[src/rtl/instr_sequencer.sv]
// Multicycle fetch/decode/execute sequencer for a simple bus-based processor.
// One instruction is sequenced per Run request. Control outputs are registered.
// Each output register is loaded from the next state and the instruction fields,
// so no input reaches an output through combinational logic alone.
module instr_sequencer #(
  parameter int unsigned N    = 10,
  parameter int unsigned NREG = 8
) (
  input  logic            CLKb,
  input  logic            Reset,
  input  logic            Run,
  input  logic [N-1:0]    IR,
  output logic            IR_E,
  output logic            DINout,
  output logic [NREG-1:0] Rin,
  output logic [NREG-1:0] Rout,
  output logic            Ain,
  output logic            Gin,
  output logic            Gout,
  output logic [1:0]      ALUop,
  output logic            Done
);

  localparam int unsigned OP_W  = 4;
  localparam int unsigned REG_W = 3;

  typedef enum logic [2:0] {
    S_IDLE = 3'd0,
    S_T0   = 3'd1,
    S_T1   = 3'd2,
    S_T2   = 3'd3,
    S_T3   = 3'd4
  } state_t;

  state_t state_q, state_d;

  logic            ir_e_q,   ir_e_d;
  logic            dinout_q, dinout_d;
  logic [NREG-1:0] rin_q,    rin_d;
  logic [NREG-1:0] rout_q,   rout_d;
  logic            ain_q,    ain_d;
  logic            gin_q,    gin_d;
  logic            gout_q,   gout_d;
  logic [1:0]      aluop_q,  aluop_d;
  logic            done_q,   done_d;

  // Instruction field extraction; only IR[9:0] carries meaning.
  logic [9:0]       ir_f;
  logic [OP_W-1:0]  op;
  logic [REG_W-1:0] rx, ry;
  logic [NREG-1:0]  rx_oh, ry_oh;
  logic             is_alu;
  logic [1:0]       alu_code;

  assign ir_f     = IR[9:0];
  assign op       = ir_f[9:6];
  assign rx       = ir_f[5:3];
  assign ry       = ir_f[2:0];
  assign rx_oh    = NREG'(1) << rx;
  assign ry_oh    = NREG'(1) << ry;
  assign is_alu   = (op >= 4'd2) && (op <= 4'd5);
  // add=0010..or=0101 map onto ALU codes 00..11
  assign alu_code = 2'(op - 4'd2);

  // Next-state sequencing; Run matters only in IDLE.
  always_comb begin
    state_d = state_q;
    case (state_q)
      S_IDLE:  if (Run) state_d = S_T0;
      S_T0:    state_d = S_T1;
      S_T1:    state_d = is_alu ? S_T2 : S_IDLE;
      S_T2:    state_d = S_T3;
      S_T3:    state_d = S_IDLE;
      default: state_d = S_IDLE;
    endcase
  end

  // Control word for the state being entered, decoded from IR fields.
  always_comb begin
    ir_e_d   = 1'b0;
    dinout_d = 1'b0;
    rin_d    = '0;
    rout_d   = '0;
    ain_d    = 1'b0;
    gin_d    = 1'b0;
    gout_d   = 1'b0;
    aluop_d  = 2'b00;
    done_d   = 1'b0;
    case (state_d)
      S_T0: begin
        ir_e_d   = 1'b1;
        dinout_d = 1'b1;
      end
      S_T1: begin
        case (op)
          4'b0000: begin
            rout_d = ry_oh;
            rin_d  = rx_oh;
            done_d = 1'b1;
          end
          4'b0001: begin
            dinout_d = 1'b1;
            rin_d    = rx_oh;
            done_d   = 1'b1;
          end
          4'b0010, 4'b0011, 4'b0100, 4'b0101: begin
            rout_d = rx_oh;
            ain_d  = 1'b1;
          end
          default: done_d = 1'b1;
        endcase
      end
      S_T2: begin
        rout_d  = ry_oh;
        gin_d   = 1'b1;
        aluop_d = alu_code;
      end
      S_T3: begin
        gout_d = 1'b1;
        rin_d  = rx_oh;
        done_d = 1'b1;
      end
      default: ;
    endcase
  end

  // State and control-output registers; reset abandons any instruction at once.
  always_ff @(posedge CLKb or posedge Reset) begin
    if (Reset) begin
      state_q  <= S_IDLE;
      ir_e_q   <= 1'b0;
      dinout_q <= 1'b0;
      rin_q    <= '0;
      rout_q   <= '0;
      ain_q    <= 1'b0;
      gin_q    <= 1'b0;
      gout_q   <= 1'b0;
      aluop_q  <= 2'b00;
      done_q   <= 1'b0;
    end else begin
      state_q  <= state_d;
      ir_e_q   <= ir_e_d;
      dinout_q <= dinout_d;
      rin_q    <= rin_d;
      rout_q   <= rout_d;
      ain_q    <= ain_d;
      gin_q    <= gin_d;
      gout_q   <= gout_d;
      aluop_q  <= aluop_d;
      done_q   <= done_d;
    end
  end

  assign IR_E   = ir_e_q;
  assign DINout = dinout_q;
  assign Rin    = rin_q;
  assign Rout   = rout_q;
  assign Ain    = ain_q;
  assign Gin    = gin_q;
  assign Gout   = gout_q;
  assign ALUop  = aluop_q;
  assign Done   = done_q;

endmodule

[config.mk]
export PLATFORM = ihp-sg13g2
export DESIGN_NAME = instr_sequencer
export DESIGN_NICKNAME = d
export VERILOG_FILES = /design/src/rtl/instr_sequencer.sv
export SDC_FILE = /design/constraint.sdc
export NUM_CORES = 1
export LEC_CHECK = 0
export BUFFER_PORTS_ARGS = -buffer_cell sg13g2_buf_1
export CORE_AREA = 24 24 87 90
export DETAILED_ROUTE_END_ITERATION = 10
export DIE_AREA = 0 0 111 114
export PLACE_DENSITY = 0.83
export SYNTH_ARGS = -nofsm -noshare
export SYNTH_HDL_FRONTEND = slang
export SYNTH_SLANG_ARGS = --single-unit
[constraint.sdc]
create_clock -name CLKb -period 1.2 [get_ports CLKb]
set_input_delay 0.24 -clock CLKb [delete_from_list [all_inputs] [get_ports CLKb]]
set_output_delay 0.24 -clock CLKb [all_outputs]
set_load 0.05 [all_outputs]
==> run_results.csv, run 1 <==
group,metric,value,unit
synthesis,yosys_warnings,1,
placement,place_ws,-0.06315,ns
critical_path,required,1.25,ns
timing,timing.final.crit_period,1.077,ns
synthesis,syn_inst,89,
clock_network,clock_latency,0.20,ns
critical_path,critPathLaunch,"state_q[1]$_DFF_PP0_",
drt,drt_first_pass_iters,4,
pwr,leakage,107.3,nW
critical_path,crit_type,"flip-flop to flip-flop",
drt,drt_iter0_drc,105,
global_route,grt_use_total,4.306,%
critical_path,worstPathMaxFanout,7,
clock_network,cts_tree,"done",
timing,relSlewSlack,88.59,%
clock_network,clock_sinks,26,
critical_path,crit_arrival,1.13,ns
synthesis,synthSimpleGateAreaFrac,23.38,%
hold_path,hold_start,"Run",
synthesis,synth_flop_cell,"dfrbpq_1",
finish,nets,152,
finish,final_util,58.30,%
drt,drtAntennaViolNets,0,
placement,io_buffers,36,
drt,wl_per_cell,26.50,um
clock_network,clockRootBuffer,"buf_2",
floorplan,initial_core_util,48.57,%
hold_path,min_path_type,"primary input to flip-flop",
global_route,grt_max_degree,9,
timing,drv_slew,0,
drt,dr_total_vias,788,
timing,rsz0062_at_grt,"no",
timing,layout_setup_ws,0.1232,ns
floorplan,dieHeight,114,um
run,cap_violations,0,
synthesis,synth_compound_area_share,5.403,%
global_route,use_metal4,0,%
floorplan,ios,37,
global_route,grt_pass1_wl,5616,um
synthesis,syn_nets,102,
timing,period_share,89.73,%
clock_network,cts_made_buffers,5,
drt,drc,0,
synthesis,ys_seq_elements,26,
global_route,metal2_usage,12.65,%
synthesis,seq_area_frac_synth,68.96,%
global_route,gr-max-usage-layer,"Metal2",
floorplan,std_cell_rows,16,
clock_network,hold_buffers,0,
global_route,grt_pass1_vias,779,
critical_path,worst_setup_path_end_kind,"flip-flop",
critical_path,rr_startpoint,"state_q[1]$_DFF_PP0_",
drt,via_per_inst,5.669,
critical_path,start_kind,"flip-flop",
timing,fin_worst_skew,0.004192,ns
floorplan,fp.dieW,111,um
synthesis,synth_mux_area_share,0,%
placement,dpl.hpwl,3042,um
pwr,vdd_drop_max,0.006808,V
synthesis,netlist_area,1847,um^2
synthesis,synth_comb_area_leader,"simple AND/OR/NAND/NOR gates",
floorplan,taps,0,
clock_network,cts_setup_buffers,0,
clock_network,h-tree-depth,2,
clock_network,clkSlewWorstSetupHoldPaths,0.07,ns
timing,max_freq,928.7,MHz
timing,finalHoldViolations,0,
finish,drive_gt1_share,6.475,%
synthesis,synth.distinct_cells,19,
global_route,grt_overflow,0,
drt,drt-total-wl,3683,um
timing,tightestPinTransition,0.2861,ns
finish,area_delta_synth_final,20.04,%
floorplan,fp.coreArea,3803,um^2
timing,drv_fanout,0,
placement,gp_congestion,0.5433,
timing,setup_violations,0,
global_route,antenna_found_initial,0,
clock_network,ctsResizeCount,0,
timing,holdWs,0.2022,ns
global_route,use_metal3,5.570,%
clock_network,clock_path_buffers,2,
pwr,p_per_area,874.0,nW/um^2
floorplan,fp.dieArea,12650,um^2
synthesis,avgSynthCellArea,20.75,um^2
finish,antenna_cells,0,
run_status,status,"completed",
synthesis,synth_xor_area_share,0.7859,%
==> synth_stat cells, types with 3 or more instances <==
cell type,instances,share of area [%]
nor2_1,7,2.8
nor4_1,3,1.8
nor2b_1,6,2.9
dfrbpq_1,26,69
and2_1,4,2.0
nor3_1,5,2.5
nand2_1,5,2.0
o21ai_1,11,5.4
or2_1,3,1.5
nand2b_1,4,2.0
nand3_1,3,1.5
inv_1,5,1.5
==> metal layers <==
layer / vias to the layer above / wire (um)
Metal1: 423 / -
Metal4: 0 / 86
Metal2: 345 / 2296
Metal3: 20 / 1301
Metal5: - / 0
==> per-stage QoR <==
step | std cells | cell area [um^2] | setup TNS [ns] | power (mW)
detailed placement | 130 | 2146 | -0.2624 | 1.704
floorplan | 89 | 1847 | 0 | 1.602
CTS | 137 | 2203 | 0 | 1.948
global route | 139 | 2217 | 0 | 2.014
global placement | 130 | 2146 | 0 | 1.694
finish | 139 | 2217 | 0 | 1.938
==> layout by cell type, fill, tap and decap left out <==
cell type  netlist  final
dfrbpq_1        26     26
nor3_1           5      5
nor2b_1          6      6
nand4_1          1      1
buf_2            0      6
nor4_2           1      1
buf_1            0     42
nand2b_2         1      1
or4_1            1      1
nor2_1           7      7
or2_2            1      1
nand3_1          3      3
nor4_1           3      3
nand2b_1         4      4
nand3b_1         1      1
and2_1           4      4
inv_1            5      7
nand2_1          5      5
xnor2_1          1      1
or2_1            3      3
o21ai_1         11     11
==> sequential cells by signal, summed over array words and instances, names as in the netlist <==
name / count
state_q: 2
Gout: 1
DINout: 1
IR_E: 1
Ain: 1
ALUop: 2
Rin: 8
Gin: 1
Rout: 8
Done: 1
==> worst paths after layout <==
kind / cells past startpoint / slack, ns / end
setup / recovery: 4 / 0.12 / Rout[4]$_DFF_PP0_
setup reg to reg: 4 / 0.12 / Rout[4]$_DFF_PP0_
hold reg to reg: 1 / 0.36 / Gout$_DFF_PP0_
min in group asynchronous: 2 / 0.38 / Done$_DFF_PP0_
hold / removal: 3 / 0.20 / IR_E$_DFF_PP0_
max in group asynchronous: 3 / 0.55 / Rin[5]$_DFF_PP0_
==> final cells by class <==
class / instances / area, um^2
inverters: 5 / 27.22
flip-flops and latches: 26 / 1274
multi-input cells: 58 / 546.1
fillers: 209 / 1586
clock buffers: 5 / 45.36
repair buffers: 43 / 313.9
clock inverters: 2 / 10.89
==> critical path: stages, from the launching register on <==
cell and delay (ns):
dfrbpq_1 0.26, nand2b_1 0.10, nor4_2 0.22, o21ai_1 0.20, o21ai_1 0.16
==> logic make-up after synthesis <==
group	Yosys count
buffers and inverters	5
flip-flops	26
AND/OR/NAND/NOR	46
XOR/XNOR	1
AO/OA/AOI/OAI	11
==> where the power goes <==
part           switching (mW)  internal, mW
clock network           0.169        0.0888
registers              0.0360          1.30
logic                   0.247        0.0960
total                   0.452          1.49
Note: power is estimated with default switching activity, not from simulation.
==> inputs of run 2 (changes only) <==
--- a/config.mk
+++ b/config.mk
@@ -7,6 +7,7 @@
 export LEC_CHECK = 0
 export BUFFER_PORTS_ARGS = -buffer_cell sg13g2_buf_1
 export CORE_AREA = 24 24 87 90
+export CTS_BUF_LIST = sg13g2_buf_8
 export DETAILED_ROUTE_END_ITERATION = 10
 export DIE_AREA = 0 0 111 114
 export PLACE_DENSITY = 0.83
==> run 2 against run 1 <==
Worst hold slack better by 0.065 ns. Largest power group unchanged. Largest cell class unchanged. Global-route usage about the same. Sequential power about the same. Clock power up 99%. Clock-buffer cell count unchanged.
==> run_results.csv, run 2 (synthesized netlist as in run 1, its figures left out) <==
group,metric,value,unit
floorplan,initial_core_util,48.57,%
drt,drc,0,
drt,drt-total-wl,3680,um
drt,wl_per_cell,26.47,um
placement,place_ws,-0.06315,ns
pwr,p_per_area,963.4,nW/um^2
global_route,grt_use_total,4.339,%
finish,antenna_cells,0,
finish,nets,152,
hold_path,min_path_type,"primary input to flip-flop",
floorplan,fp.dieW,111,um
floorplan,std_cell_rows,16,
pwr,vdd_drop_max,0.004270,V
critical_path,start_kind,"primary input",
timing,timing.final.crit_period,1.085,ns
clock_network,clkSlewWorstSetupHoldPaths,0.03,ns
finish,layout.cells.non_filler,139,
critical_path,crit_arrival,1.08,ns
timing,period_share,90.40,%
global_route,antenna_found_initial,0,
timing,rsz0062_at_grt,"no",
drt,drt_iter0_drc,88,
critical_path,required,1.20,ns
clock_network,h-tree-depth,2,
floorplan,dieHeight,114,um
clock_network,clock_path_buffers,2,
finish,area_delta_synth_final,23.97,%
floorplan,fp.coreArea,3803,um^2
floorplan,fp.dieArea,12650,um^2
drt,dr_total_vias,793,
clock_network,cts_tree,"done",
timing,drv_slew,0,
clock_network,cts_made_buffers,5,
timing,drv_fanout,0,
floorplan,taps,0,
global_route,grt_overflow,0,
global_route,grt_pass1_wl,5623,um
placement,io_buffers,36,
timing,layout_setup_ws,0.1152,ns
clock_network,clock_latency,0.14,ns
pwr,leakage,104.7,nW
timing,relSlewSlack,88.45,%
timing,max_freq,921.8,MHz
placement,dpl.hpwl,3042,um
pwr,total_power,2.206,mW
placement,gp_congestion,0.5433,
clock_network,clockRootBuffer,"buf_8",
global_route,grt_pass1_vias,772,
clock_network,cts_setup_buffers,0,
clock_network,hold_buffers,0,
placement,placedCellCount,130,
critical_path,worst_setup_path_end_kind,"flip-flop",
run,cap_violations,0,
drt,drt_first_pass_iters,4,
timing,tightestPinTransition,0.2897,ns
drt,via_per_inst,5.705,
finish,final_cell_mix,"buf_1, dfrbpq_1, o21ai_1, inv_1, nor2_1",
timing,fin_worst_skew,0.001302,ns
finish,drive_gt1_share,6.475,%
timing,finalHoldViolations,0,
critical_path,crit_type,"primary input to flip-flop",
timing,setup_violations,0,
run_status,status,"completed",
drt,drtAntennaViolNets,0,
clock_network,clock_sinks,26,
finish,final_common_cell,"buf_1",
clock_network,ctsResizeCount,0,
floorplan,ios,37,
global_route,grt_max_degree,9,
critical_path,worstPathMaxFanout,4,
run 2: cell count changes in the layout (fill, tap and decap cells not counted):
cell | previous run | this run
buf_2 | 6 | 1
buf_8 | 0 | 5
run 2: worst paths after layout:
kind	start	end	slack, ns	depth (start not counted)
min reg2reg	state_q[1]$_DFF_PP0_	Gout$_DFF_PP0_	0.34	1
max	IR[7]	Rout[6]$_DFF_PP0_	0.12	5
min in group asynchronous	Reset	Done$_DFF_PP0_	0.45	2
max reg2reg	Gout$_DFF_PP0_	Rout[4]$_DFF_PP0_	0.15	4
max in group asynchronous	Reset	Rin[6]$_DFF_PP0_	0.49	3
min	Run	IR_E$_DFF_PP0_	0.27	3
run 2: cell type report:
type | count | area, um^2
clock buffer | 5 | 117.9
clock inverter | 2 | 10.89
fill | 204 | 1513
inverter | 5 | 27.22
multi-input combinational | 58 | 546.1
sequential | 26 | 1274
timing repair buffer | 43 | 313.9
run 2: layer usage:
metal   vias to the layer above  GRT usage [%]  wire length [um]
Metal5                        -              0                 0
Metal4                        0              0                88
Metal3                       18          5.627              1304
Metal2                      351          12.73              2287
Metal1                      424              -                 -
run 2: metrics by stage:
stage	cell area, um^2	TNS (ns)	hold slack (ns)	util (%)
floorplan	1847	0	0.2959	-
global placement	2146	0	0.3312	56.44
detailed placement	2146	-0.2624	0.3397	56.44
CTS	2275	0	0.2626	59.83
global route	2290	0	0.2807	60.21
finish	2290	0	0.2674	60.21
run 2: worst max-delay path: stages:
cell and delay, ns:
buf_1 0.09, xnor2_1 0.17, nor4_2 0.22, o21ai_1 0.20, o21ai_1 0.16
run 2: power breakdown:
group	internal, mW	switching (mW)
Combinational	0.0955	0.246
Sequential	1.32	0.0351
Clock	0.312	0.202
Total	1.72	0.483
==> inputs of run 3 (changes only) <==
--- a/config.mk
+++ b/config.mk
@@ -11,6 +11,7 @@
 export DETAILED_ROUTE_END_ITERATION = 10
 export DIE_AREA = 0 0 111 114
 export PLACE_DENSITY = 0.83
+export REMOVE_ABC_BUFFERS = 1
 export SYNTH_ARGS = -nofsm -noshare
 export SYNTH_HDL_FRONTEND = slang
 export SYNTH_SLANG_ARGS = --single-unit
==> constraint.sdc (replaced) <==
create_clock -name CLKb -period 1.4 [get_ports CLKb]
set_input_delay 0.28 -clock CLKb [delete_from_list [all_inputs] [get_ports CLKb]]
set_output_delay 0.28 -clock CLKb [all_outputs]
set_load 0.05 [all_outputs]
==> run 3 against run 2 <==
Sequential share of layout area is 0.76 points higher. Worst hold slack better by 0.040 ns. Critical path depth stayed put. Clock-buffer cell count did not move. Combinational power decreased by 16%. Flip-flop and latch count stayed put. Critical endpoint is now Rout[4]$_DFF_PP0_. Highest routed layer unchanged.
==> run_results.csv, run 3 (synthesized netlist as in run 1, its figures left out) <==
group,metric,value,unit
run_status,status,"completed",
timing,drv_fanout,0,
floorplan,std_cell_rows,16,
critical_path,path_common_cell,"o21ai_1",
drt,drt_iter0_drc,62,
drt,dr_total_vias,757,
finish,final_cell_mix,"buf_1, dfrbpq_1, o21ai_1, inv_1, nor2_1",
floorplan,taps,0,
finish,area_delta_synth_final,22.30,%
floorplan,dieHeight,114,um
timing,fin_worst_skew,0.001708,ns
global_route,grt_pass1_wl,5443,um
clock_network,ctsResizeCount,0,
drt,drtAntennaViolNets,0,
critical_path,critPathLaunch,"IR[7]",
drt,wl_metal2,2232,um
timing,drv_slew,0,
clock_network,h-tree-depth,2,
critical_path,worst_setup_path_end_kind,"flip-flop",
placement,io_buffers,36,
timing,finalHoldViolations,0,
timing,timing.final.crit_period,1.154,ns
pwr,leakage,110.5,nW
global_route,antenna_found_initial,0,
clock_network,clock_path_buffers,2,
timing,tightestPinTransition,0.3253,ns
global_route,grt_max_degree,9,
critical_path,crit_type,"primary input to flip-flop",
drt,drt_first_pass_iters,4,
critical_path,crit_chain,"buf_1 -> xnor2_1 -> nor4_2 -> o21ai_1 -> o21ai_1",
floorplan,initial_core_util,48.57,%
drt,metal3_length,1276,um
timing,relSlewSlack,87.03,%
placement,placed_area,2130,um^2
run,cap_violations,0,
clock_network,cts_tree,"done",
hold_path,min_path_type,"primary input to flip-flop",
finish,antenna_cells,0,
drt,via_per_inst,5.607,
timing,setup_violations,0,
critical_path,worstPathMaxFanout,5,
clock_network,clock_latency,0.14,ns
clock_network,clock_sinks,26,
timing,max_freq,866.4,MHz
floorplan,fp.dieArea,12650,um^2
clock_network,cts_setup_buffers,0,
critical_path,required,1.40,ns
drt,drt-total-wl,3549,um
clock_network,hold_buffers,0,
critical_path,rr_startpoint,"state_q[1]$_DFF_PP0_",
hold_path,hold_start,"IR[7]",
clock_network,clkSlewWorstSetupHoldPaths,0.03,ns
floorplan,ios,37,
drt,drc,0,
global_route,grt_pass1_vias,748,
finish,nets,148,
pwr,p_per_area,833.0,nW/um^2
finish,final_area,2259,um^2
floorplan,fp.coreArea,3803,um^2
critical_path,cpPeakStageDelay,0.25,ns
timing,setup_tns,0,ns
clock_network,cts_made_buffers,5,
floorplan,fp.dieW,111,um
global_route,grt_overflow,0,
finish,drive_gt1_share,5.926,%
placement,gp_congestion,0.5381,
placement,dpl.hpwl,2919,um
pwr,vdd_drop_max,0.005990,V
drt,routed-wl-metal4,40,um
finish,final_common_cell,"buf_1",
critical_path,start_kind,"primary input",
pwr,total_power,1.882,mW
clock_network,clockRootBuffer,"buf_8",
global_route,grt_use_total,4.191,%
drt,wl_per_cell,26.29,um
critical_path,slowest_stage,"nor4_2",
critical_path,crit_arrival,1.15,ns
timing,period_share,82.44,%
timing,rsz0062_at_grt,"no",
-- run 3: final cells by class --
type	instances	area, um^2
inverter	5	27.22
fill	187	1544
timing repair buffer	39	283.0
clock inverter	2	10.89
multi-input combinational	58	546.1
sequential	26	1274
clock buffer	5	117.9
-- run 3: worst max-delay path: cells and delay by family --
kind | cells | cell delay (ns)
AOI/OAI and AO/OA | 2 | 0.38
xor gates and xnor gates | 1 | 0.16
buffers and inverters | 1 | 0.08
and+or+nand+nor | 1 | 0.25
-- run 3: report_power, final --
| part | switching, mW | total (mW) | internal [mW] |
|---|---|---|---|
| combinational | 0.208 | 0.287 | 0.0786 |
| clock | 0.170 | 0.437 | 0.268 |
| sequential | 0.0299 | 1.16 | 1.13 |
-- run 3: routing by layer --
metal   GRT usage [%]  vias to the layer above  share of wire [%]
Metal1              -                      415                  -
Metal4              0                        0                1.1
Metal5              0                        -                  0
Metal2          12.38                      326                 63
Metal3          5.371                       16                 36
-- run 3: path summary, 6_finish.rpt --
| check | endpoint | slack [ns] | depth (start not counted) |
|---|---|---|---|
| hold reg to reg | Gout$_DFF_PP0_ | 0.34 | 1 |
| hold / removal | ALUop[1]$_DFF_PP0_ | 0.31 | 2 |
| setup / recovery | Rout[4]$_DFF_PP0_ | 0.25 | 5 |
| setup reg to reg | Rout[4]$_DFF_PP0_ | 0.30 | 4 |
| min in group asynchronous | Done$_DFF_PP0_ | 0.48 | 2 |
| max in group asynchronous | Rin[3]$_DFF_PP0_ | 0.63 | 3 |
-- run 3: metrics by stage --
step | util (%) | hold WS, ns | std cells | setup slack [ns]
after floorplan | - | 0.3046 | 89 | 0.3643
after global placement | 56.01 | 0.3312 | 128 | 0.2146
after detailed placement | 56.01 | 0.3339 | 128 | 0.1289
after CTS | 59.40 | 0.2993 | 135 | 0.2629
after global routing | 59.40 | 0.3143 | 135 | 0.1191
final | 59.40 | 0.3074 | 135 | 0.2458
